### src/rtl/pc_ctrl_pkg.sv
// Shared definitions for the PC sequencer: FSM states, vector defaults and
// multi-cycle FP latency defaults.
package pc_ctrl_pkg;

  typedef enum logic [0:0] {
    RUN     = 1'b0,
    FP_WAIT = 1'b1
  } pc_state_e;

  localparam logic [31:0] RESET_VECTOR_DEF   = 32'h0000_0000;
  localparam logic [31:0] TRAP_VECTOR_DEF    = 32'h0000_0100;
  localparam int          FP_DIV_CYCLES_DEF  = 12;
  localparam int          FP_SQRT_CYCLES_DEF = 16;

  // Counter width large enough for the longer of the two FP latencies.
  function automatic int cnt_width(input int div_cycles, input int sqrt_cycles);
    int longest;
    longest = (div_cycles > sqrt_cycles) ? div_cycles : sqrt_cycles;
    return (longest > 2) ? $clog2(longest) : 1;
  endfunction

endpackage

### src/rtl/stall_counter.sv
// Loadable down-counter that saturates at zero; zero flags the final cycle.
module stall_counter #(
  parameter int W = 4
) (
  input  logic         clk,
  input  logic         reset,
  input  logic         load,
  input  logic [W-1:0] load_val,
  input  logic         dec,
  output logic         zero
);

  logic [W-1:0] cnt_q;
  logic [W-1:0] cnt_d;

  // Next count: load has priority over decrement, and zero holds.
  always_comb begin
    cnt_d = cnt_q;
    if (load) begin
      cnt_d = load_val;
    end else if (dec && (cnt_q != {W{1'b0}})) begin
      cnt_d = cnt_q - W'(1);
    end else begin
      cnt_d = cnt_q;
    end
  end

  // Count register, cleared asynchronously by reset.
  always_ff @(posedge clk or negedge reset) begin
    if (!reset) begin
      cnt_q <= {W{1'b0}};
    end else begin
      cnt_q <= cnt_d;
    end
  end

  assign zero = (cnt_q == {W{1'b0}});

endmodule

### src/rtl/pc_sequencer.sv
// Next-PC selection and pipeline stall/flush control, including the
// multi-cycle stall window for FDIV.S / FSQRT.S and trap capture of the PC.
module pc_sequencer
  import pc_ctrl_pkg::*;
#(
  parameter logic [31:0] RESET_VECTOR   = RESET_VECTOR_DEF,
  parameter logic [31:0] TRAP_VECTOR    = TRAP_VECTOR_DEF,
  parameter int          FP_DIV_CYCLES  = FP_DIV_CYCLES_DEF,
  parameter int          FP_SQRT_CYCLES = FP_SQRT_CYCLES_DEF
) (
  input  logic        clk,
  input  logic        reset,
  input  logic [31:0] pc,
  input  logic        hz_stall,
  input  logic        br_taken,
  input  logic [31:0] br_target,
  input  logic        trap_req,
  input  logic        fp_multi_start,
  input  logic        fp_multi_op,
  output logic [31:0] pc_next,
  output logic        stall_f,
  output logic        stall_d,
  output logic        stall_e,
  output logic        flush_fd,
  output logic        flush_de,
  output logic        fp_busy,
  output logic        fp_done,
  output logic        fp_abort,
  output logic [31:0] epc
);

  localparam int CNT_W = cnt_width(FP_DIV_CYCLES, FP_SQRT_CYCLES);
  // The issue cycle and the zero cycle are both stall cycles, hence N-2.
  localparam logic [CNT_W-1:0] DIV_LOAD  = CNT_W'(FP_DIV_CYCLES - 2);
  localparam logic [CNT_W-1:0] SQRT_LOAD = CNT_W'(FP_SQRT_CYCLES - 2);

  pc_state_e        state_q;
  pc_state_e        state_d;
  logic [31:0]      epc_q;
  logic [31:0]      epc_d;
  logic             cnt_load;
  logic [CNT_W-1:0] cnt_load_val;
  logic             cnt_dec;
  logic             cnt_zero;

  stall_counter #(
    .W (CNT_W)
  ) u_stall_counter (
    .clk      (clk),
    .reset    (reset),
    .load     (cnt_load),
    .load_val (cnt_load_val),
    .dec      (cnt_dec),
    .zero     (cnt_zero)
  );

  // Request resolution: next state, next PC, pipeline controls, counter and epc updates.
  always_comb begin
    state_d      = state_q;
    epc_d        = epc_q;
    pc_next      = pc + 32'd4;
    stall_f      = 1'b0;
    stall_d      = 1'b0;
    stall_e      = 1'b0;
    flush_fd     = 1'b0;
    flush_de     = 1'b0;
    fp_busy      = 1'b0;
    fp_done      = 1'b0;
    fp_abort     = 1'b0;
    cnt_load     = 1'b0;
    cnt_load_val = {CNT_W{1'b0}};
    cnt_dec      = 1'b0;
    if (!reset) begin
      // Outputs must settle to the reset image without waiting for a clock.
      state_d = RUN;
      epc_d   = 32'h0000_0000;
      pc_next = RESET_VECTOR;
    end else begin
      case (state_q)
        RUN: begin
          if (trap_req) begin
            pc_next  = TRAP_VECTOR;
            flush_fd = 1'b1;
            flush_de = 1'b1;
            epc_d    = pc;
          end else if (br_taken) begin
            pc_next  = br_target;
            flush_fd = 1'b1;
            flush_de = 1'b1;
          end else if (fp_multi_start) begin
            pc_next      = pc;
            stall_f      = 1'b1;
            stall_d      = 1'b1;
            stall_e      = 1'b1;
            fp_busy      = 1'b1;
            cnt_load     = 1'b1;
            cnt_load_val = fp_multi_op ? SQRT_LOAD : DIV_LOAD;
            state_d      = FP_WAIT;
          end else if (hz_stall) begin
            // Hold fetch/decode and inject a bubble into EX.
            pc_next  = pc;
            stall_f  = 1'b1;
            stall_d  = 1'b1;
            flush_de = 1'b1;
          end else begin
            pc_next = pc + 32'd4;
          end
        end
        FP_WAIT: begin
          if (trap_req) begin
            // A trap kills the FP operation, even in its final cycle.
            pc_next      = TRAP_VECTOR;
            flush_fd     = 1'b1;
            flush_de     = 1'b1;
            fp_abort     = 1'b1;
            epc_d        = pc;
            cnt_load     = 1'b1;
            cnt_load_val = {CNT_W{1'b0}};
            state_d      = RUN;
          end else begin
            pc_next = pc;
            stall_f = 1'b1;
            stall_d = 1'b1;
            stall_e = 1'b1;
            fp_busy = 1'b1;
            cnt_dec = 1'b1;
            if (cnt_zero) begin
              fp_done = 1'b1;
              state_d = RUN;
            end else begin
              state_d = FP_WAIT;
            end
          end
        end
        default: begin
          pc_next = pc;
          state_d = RUN;
        end
      endcase
    end
  end

  // State and trap-PC registers, cleared asynchronously by reset.
  always_ff @(posedge clk or negedge reset) begin
    if (!reset) begin
      state_q <= RUN;
      epc_q   <= 32'h0000_0000;
    end else begin
      state_q <= state_d;
      epc_q   <= epc_d;
    end
  end

  assign epc = epc_q;

endmodule

### config.mk
export PLATFORM = asap7
export DESIGN_NAME = pc_sequencer
export DESIGN_NICKNAME = d
export VERILOG_FILES = /design/src/rtl/pc_ctrl_pkg.sv /design/src/rtl/stall_counter.sv /design/src/rtl/pc_sequencer.sv
export SDC_FILE = /design/constraint.sdc
export NUM_CORES = 1
export LEC_CHECK = 0
export CAP_MARGIN = 20
export CORE_UTILIZATION = 55
export CORNER = TC
export CTS_CLUSTER_SIZE = 25
export DETAILED_ROUTE_END_ITERATION = 8
export DONT_BUFFER_PORTS = 1
export GPL_ROUTABILITY_DRIVEN = 0
export PLACE_DENSITY = 0.85
export SKIP_CTS_REPAIR_TIMING = 1
export SLEW_MARGIN = 20
export SYNTH_ARGS = -nofsm -noshare
export SYNTH_HDL_FRONTEND = slang
export SYNTH_SLANG_ARGS = --single-unit
### constraint.sdc
# times in ps, capacitances in fF
create_clock -name clk -period 1064 [get_ports clk]
set_input_delay 266 -clock clk [delete_from_list [all_inputs] [get_ports clk]]
set_output_delay 266 -clock clk [all_outputs]
set_load 1 [all_outputs]
==> results of run 1 <==
==> cell type report <==
type | count | area, µm²
tie | 37 | 1.62
clock buffer | 7 | 0.773
clock inverter | 1 | 0.0875
sequential | 37 | 14.0
fill | 490 | 38.0
tap | 70 | 2.04
inverter | 62 | 2.71
timing repair buffer | 1 | 0.0875
multi-input combinational | 289 | 30.5
==> worst max-delay path, cell delays in order <==
cell and delay (ps):
INVx1_ASAP7_75t_R 63, BUFx3_ASAP7_75t_R 61, AND3x1_ASAP7_75t_R 57, AO32x1_ASAP7_75t_R 38, AO21x1_ASAP7_75t_R 20
==> worst min-delay path by stage <==
| stage | endpoint | cells after the start |
|---|---|---|
| 2_1_floorplan | u_stall_counter.cnt_q[1] | 1 |
| 3_3_place_gp | u_stall_counter.cnt_q[1] | 1 |
| 3_5_place_dp | u_stall_counter.cnt_q[1] | 1 |
| 4_1_cts | u_stall_counter.cnt_q[1] | 1 |
| 5_1_grt | u_stall_counter.cnt_q[1] | 1 |
| 6_report | u_stall_counter.cnt_q[1] | 1 |
==> power groups by stage <==
stage	Combinational, mW	Clock (mW)	Sequential [mW]
2_1_floorplan	0.0292	0	0.0387
3_3_place_gp	0.0268	0	0.0399
3_5_place_dp	0.0272	0	0.0400
4_1_cts	0.0273	0.0279	0.0390
5_1_grt	0.0287	0.0290	0.0393
6_report	0.0273	0.0278	0.0390
==> flip-flops by register name, indices dropped and copies added, names as in the netlist <==
| name | count |
|---|---|
| epc | 32 |
| state_q | 1 |
| u_stall_counter.cnt_q | 4 |
==> synth_stat cells, types with 4 or more instances <==
cell	n
OA21x2_ASAP7_75t_R	28
XOR2x2_ASAP7_75t_R	4
OR2x2_ASAP7_75t_R	6
AND5x1_ASAP7_75t_R	5
NOR2x1_ASAP7_75t_R	5
AO21x1_ASAP7_75t_R	26
INVx1_ASAP7_75t_R	62
AND2x2_ASAP7_75t_R	20
BUFx2_ASAP7_75t_R	32
NAND2x1_ASAP7_75t_R	47
AND3x1_ASAP7_75t_R	30
AOI21x1_ASAP7_75t_R	5
OA211x2_ASAP7_75t_R	37
DFFASRHQNx1_ASAP7_75t_R	37
AO32x1_ASAP7_75t_R	9
AO22x1_ASAP7_75t_R	18
AND4x1_ASAP7_75t_R	18
==> cell usage in the layout, fill, tap and decap left out, types with 6 or more instances in the layout <==
cell	count
AND2x2_ASAP7_75t_R	20
AND3x1_ASAP7_75t_R	30
AND4x1_ASAP7_75t_R	18
AO21x1_ASAP7_75t_R	26
AO22x1_ASAP7_75t_R	18
AO32x1_ASAP7_75t_R	9
DFFASRHQNx1_ASAP7_75t_R	37
INVx1_ASAP7_75t_R	62
NAND2x1_ASAP7_75t_R	47
OA211x2_ASAP7_75t_R	37
OA21x2_ASAP7_75t_R	28
OR2x2_ASAP7_75t_R	6
TIEHIx1_ASAP7_75t_R	37
==> layer usage <==
layer / vias up / GRT usage / share of wire / wire, µm
M1: 1481 / - / - / -
M2: 2148 / 0.230 / 0.30 / 387
M3: 397 / 0.220 / 0.46 / 587
M4: 113 / 0.0616 / 0.16 / 206
M5: 0 / 0.0539 / 0.083 / 107
M6: 0 / 0 / 0 / 0
M7: - / 0 / 0 / 0
==> cell families (layout without fill, tap and decap cells) <==
logic type | Yosys count | in the layout | share of synthesized area
compound gates | 135 | 135 | 0.304
xor+xnor | 7 | 7 | 0.0230
buf+inv | 98 | 71 | 0.110
flops | 37 | 37 | 0.280
other cells | 1 | 37 | 0.000873
simple gates | 147 | 147 | 0.282
==> metrics by stage <==
step           setup slack (ps)  cells  hold slack, ps  total power [mW]   util
2_1_floorplan               322    461            66.7            0.0678      -
3_3_place_gp                298    496            70.6            0.0667  0.568
3_5_place_dp                293    496            70.9            0.0672  0.568
4_1_cts                     293    504            69.5            0.0942  0.577
5_1_grt                     280    504            72.1            0.0970  0.577
6_report                    284    504            70.8            0.0941  0.577
==> results.tsv, run 1 <==
metric	value	unit
holdCritPathClass	flop to flop	
routed_wirelength	1290	µm
num_vias	4139	
tritoncts	built	
synth-seq-cells	37	
synth_sequential_area_ratio	0.280	
grt_pass1_vias	3774	
floorplan.io_pins	143	
synth.top_cells.by_area	DFFASRHQNx1_ASAP7_75t_R, OA211x2_ASAP7_75t_R, NAND2x1_ASAP7_75t_R, OA21x2_ASAP7_75t_R, INVx1_ASAP7_75t_R	
worst_pin_slew	212	ps
worst_flop_to_flop_path_endpoint	u_stall_counter.cnt_q[2]	
net_sw_power	0.0323	mW
place_hpwl	1000	µm
placedInstanceArea	51.0	µm²
max_cap_violations	0	
fp.coreArea	89.8	µm²
dr.pass1.iters	4	
floorplan.initialDensity	0.558	
final.setup_skew	0.902	ps
worstSetupStartpointType	input pin	
timing.final.crit_period	780	ps
critPathKind	input pin to output pin	
postLayoutCellArea	51.9	µm²
drt_iter0_markers	197	
synth_top_area_share	0.280	
timing.final.setup_violations	0	
htreeDepth	2	
synthesis.instances	425	
status	finished clean	
drive_gt1_frac	0.270	
timing.rr.start	state_q	
io_buffers	0	
launching_instance_or_port_of_the_critical_path	trap_req	
intPower	0.0618	mW
synth_warn	1	
row_count	35	
endpoint_kind	output pin	
grt_first_pass_wirelength	1960	µm
ant_nets	0	
timing_hold_violations_final	0	
worstSetupEndpoint	pc_next[19]	
cp_data_required_time	798	ps
highest_fanout_seen_on_the_critical_path	42	
arrival	514	ps
grt-ovfl-total	0	
cts_buffers	5	
syn_area_per_cell	0.118	µm²
yosys_most_used_dff	DFFASRHQNx1_ASAP7_75t_R	
avgRoutedWirePerCell	2.56	µm
power.sequential.fraction	0.415	
relSlewSlack	0.339	
rsz0062_at_grt	no	
finalSetupTns	0	ps
cts.reportedPaths.clkPinSlew	37	ps
maximum_number_of_pins_on_one_net_before_global_route_repair	85	
worst_ir_drop_vdd	0.736	mV
slew_viol_final	0	
number_of_distinct_library_cell_variants_in_the_gate_level_netlist_after_synthesis	42	
combinationalPowerShare	0.290	
hold_start	u_stall_counter.cnt_q[1]	
signed_area_change_from_the_synthesized_netlist_to_the_final_layout	3.52	%
dieWidth	11.5	µm
static_leakage	34.3	nW
design.die.area	133	µm²
cts-root-buf	BUFx2_ASAP7_75t_R	
async_flop_share	1.00	
number_of_sinks_driven_by_the_clock_tree	37	
power.share.clock	0.295	
num_antenna_cells	0	
cts-root-to-sink-buffers	2	
die-height	11.5	µm
power_density	1810	mW/mm²
register_to_register_setup_slack	622	ps
viasPerCell	8.21	
grt_util_all_layers	0.115	
synth_cell_area	50.1	µm²
timing.reg2reg.worst_path_depth	5	
timing.fmax	1280	MHz
switching_share_of_total_power	0.343	
drc	0	
clock_network_latency_to_the_later_pin_of_the_worst_skew_pair	55	ps
final_net_count	504	
finalCritPeriodShare	0.733	
synthDominantAreaCellType	DFFASRHQNx1_ASAP7_75t_R	
Note: power is estimated with default switching activity, not from simulation.
==> inputs of run 2 (changes only) <==
- PLACE_DENSITY: 0.85 -> 0.88
- clock period: 1064 -> 685 ps (I/O delays scaled with it)
==> run 2 against run 1 <==
Effect of this change: total power rose by 58%; non-clock buffer count grew 2; final area is 0.45% higher; count of clock-buffer cells in the layout is 1 higher; combinational power grew 58%; clock power increased by 62%; core utilization increased by 0.26 points; sequential power is 55% higher; worst hold slack worse by 0.37 ps; first-iteration DRC count decreased by 34%; critical path type unchanged; critical endpoint is now pc_next[16].
==> results.tsv, run 2 (synthesized netlist as in run 1, its figures left out) <==
metric	value	unit	change
status	finished clean		unchanged
row_count	35		unchanged
viasPerCell	8.43		was 8.21
post-layout-total-power	0.148	mW	was 0.0941 mW
worstSetupStartpointType	input pin		unchanged
grt-ovfl-total	0		unchanged
dieWidth	11.5	µm	unchanged
routed_wirelength	1320	µm	was 1290 µm
relSlewSlack	0.417		was 0.339
timing_hold_violations_final	0		unchanged
cts.reportedPaths.clkPinSlew	36	ps	was 37 ps
holdCritPathClass	flop to flop		unchanged
final_net_count	506		was 504
area_occupied_by_multi_input_gates	30.5	µm²	unchanged
floorplan.io_pins	143		unchanged
maximum_number_of_pins_on_one_net_before_global_route_repair	85		unchanged
finalSetupTns	0	ps	unchanged
arrival	401	ps	was 514 ps
dr.pass1.iters	3		was 4
worst_ir_drop_vdd	0.967	mV	was 0.736 mV
worstPathBufferInverterCount	0		was 2
timing.final.crit_period	572	ps	
switching_share_of_total_power	0.332		was 0.343
power.sequential.fraction	0.407		was 0.415
clock_network_latency_to_the_later_pin_of_the_worst_skew_pair	53	ps	was 55 ps
place_hpwl	988	µm	was 1000 µm
placedInstanceArea	51.2	µm²	was 51.0 µm²
floorplan.initialDensity	0.558		unchanged
num-fill-cells	496		was 490
drt_iter0_markers	130		was 197
power_density	2850	mW/mm²	was 1810 mW/mm²
design.die.area	133	µm²	unchanged
signed_area_change_from_the_synthesized_netlist_to_the_final_layout	3.99	%	was 3.52%
number_of_sinks_driven_by_the_clock_tree	37		unchanged
layout.area.seq	14.0	µm²	unchanged
die-height	11.5	µm	unchanged
cts_buffers	5		unchanged
static_leakage	34.6	nW	was 34.3 nW
power.share.clock	0.303		was 0.295
path_delay_family	simple AND/OR/NAND/NOR gates		was buffers and inverters
place_inst	498		was 496
final_critical_path_setup_slack	113	ps	was 284 ps
finish.cell_count_without_fillers	506		was 504
tritoncts	built		unchanged
rsz0062_at_grt	no		unchanged
fp.coreArea	89.8	µm²	unchanged
highest_fanout_seen_on_the_critical_path	11		was 42
cts-root-to-sink-buffers	2		unchanged
net_sw_power	0.0493	mW	was 0.0323 mW
largest_register_ff_count	32		unchanged
io_buffers	0		unchanged
detailedPlace.worstSlack	119	ps	was 293 ps
final.setup_skew	1.06	ps	was 0.902 ps
slew_viol_final	0		unchanged
num_vias	4268		was 4139
timing.critical_path.slowest_cell_delay	65	ps	was 63 ps
avgRoutedWirePerCell	2.60	µm	was 2.56 µm
htreeDepth	2		unchanged
cts-root-buf	BUFx2_ASAP7_75t_R		unchanged
combinationalPowerShare	0.290		about the same
cp_data_required_time	514	ps	was 798 ps
layout_commonest_cell	INVx1_ASAP7_75t_R		unchanged
endpoint_kind	output pin		unchanged
crit_path_cell_trace	NOR2x1 > AND5x2 > AND2x2 > AND5x1 > AO21x1 > AO32x1		was INVx1 > BUFx3 > AND3x1 > AO32x1 > AO21x1
ant_nets	0		unchanged
post-route-util	0.580		was 0.577
drc	0		unchanged
timing.final.setup_violations	0		unchanged
grt_first_pass_wirelength	2010	µm	was 1960 µm
critPathKind	input pin to output pin		unchanged
timing.hold.ws	70.5	ps	was 70.8 ps
layout_common_cells	INVx1_ASAP7_75t_R, NAND2x1_ASAP7_75t_R, OA211x2_ASAP7_75t_R, DFFASRHQNx1_ASAP7_75t_R, TIEHIx1_ASAP7_75t_R		unchanged
grt_pass1_vias	3822		was 3774
slowest_cell_on_the_critical_path	AND5x2_ASAP7_75t_R		was INVx1_ASAP7_75t_R
timing.fmax	1750	MHz	
postLayoutCellArea	52.1	µm²	was 51.9 µm²
num_antenna_cells	0		unchanged
intPower	0.0990	mW	was 0.0618 mW
max_cap_violations	0		unchanged
grt_util_all_layers	0.117		was 0.115
drive_gt1_frac	0.273		was 0.270
worst_pin_slew	186	ps	was 212 ps
finalCritPeriodShare	0.835		
run 2: cell count changes in the layout (fill, tap and decap cells not counted):
| cell | change |
|---|---|
| BUFx10_ASAP7_75t_R | -1 |
| BUFx3_ASAP7_75t_R | +2 |
| INVx4_ASAP7_75t_R | -1 |
| BUFx8_ASAP7_75t_R | +2 |
run 2: final cells by class:
cell class / count / area share
clock buffers: 8 / 0.0176
inverters: 62 / 0.0521
repair buffers: 3 / 0.00504
multi-input cells: 289 / 0.586
tie cells: 37 / 0.0311
well taps: 70 / 0.0392
flip-flops and latches: 37 / 0.269
run 2: final timing paths:
check / start / end / slack [ps] / cells after the start
setup / recovery: fp_multi_start / pc_next[16] / 113 / 6
hold / removal: u_stall_counter.cnt_q[1] / u_stall_counter.cnt_q[1] / 70 / 1
setup reg to reg: state_q / u_stall_counter.cnt_q[2] / 378 / 5
hold reg to reg: u_stall_counter.cnt_q[1] / u_stall_counter.cnt_q[1] / 70 / 1
max in group asynchronous: reset / epc[2] / 571 / 0
min in group asynchronous: reset / epc[27] / 89 / 0
run 2: metal layers:
layer / wire length (µm) / GRT usage / share of wire
M2: 393 / 0.234 / 0.30
M3: 606 / 0.224 / 0.46
M4: 224 / 0.0697 / 0.17
M5: 93 / 0.0480 / 0.071
M6: 0 / 0 / 0
M7: 0 / 0 / 0
run 2: power groups by stage:
stage | clock (mW) | sequential [mW] | combinational [mW]
2_1_floorplan | 0 | 0.0600 | 0.0453
3_3_place_gp | 0 | 0.0615 | 0.0422
3_5_place_dp | 0 | 0.0619 | 0.0428
4_1_cts | 0.0449 | 0.0603 | 0.0429
5_1_grt | 0.0468 | 0.0610 | 0.0453
6_report | 0.0449 | 0.0604 | 0.0430
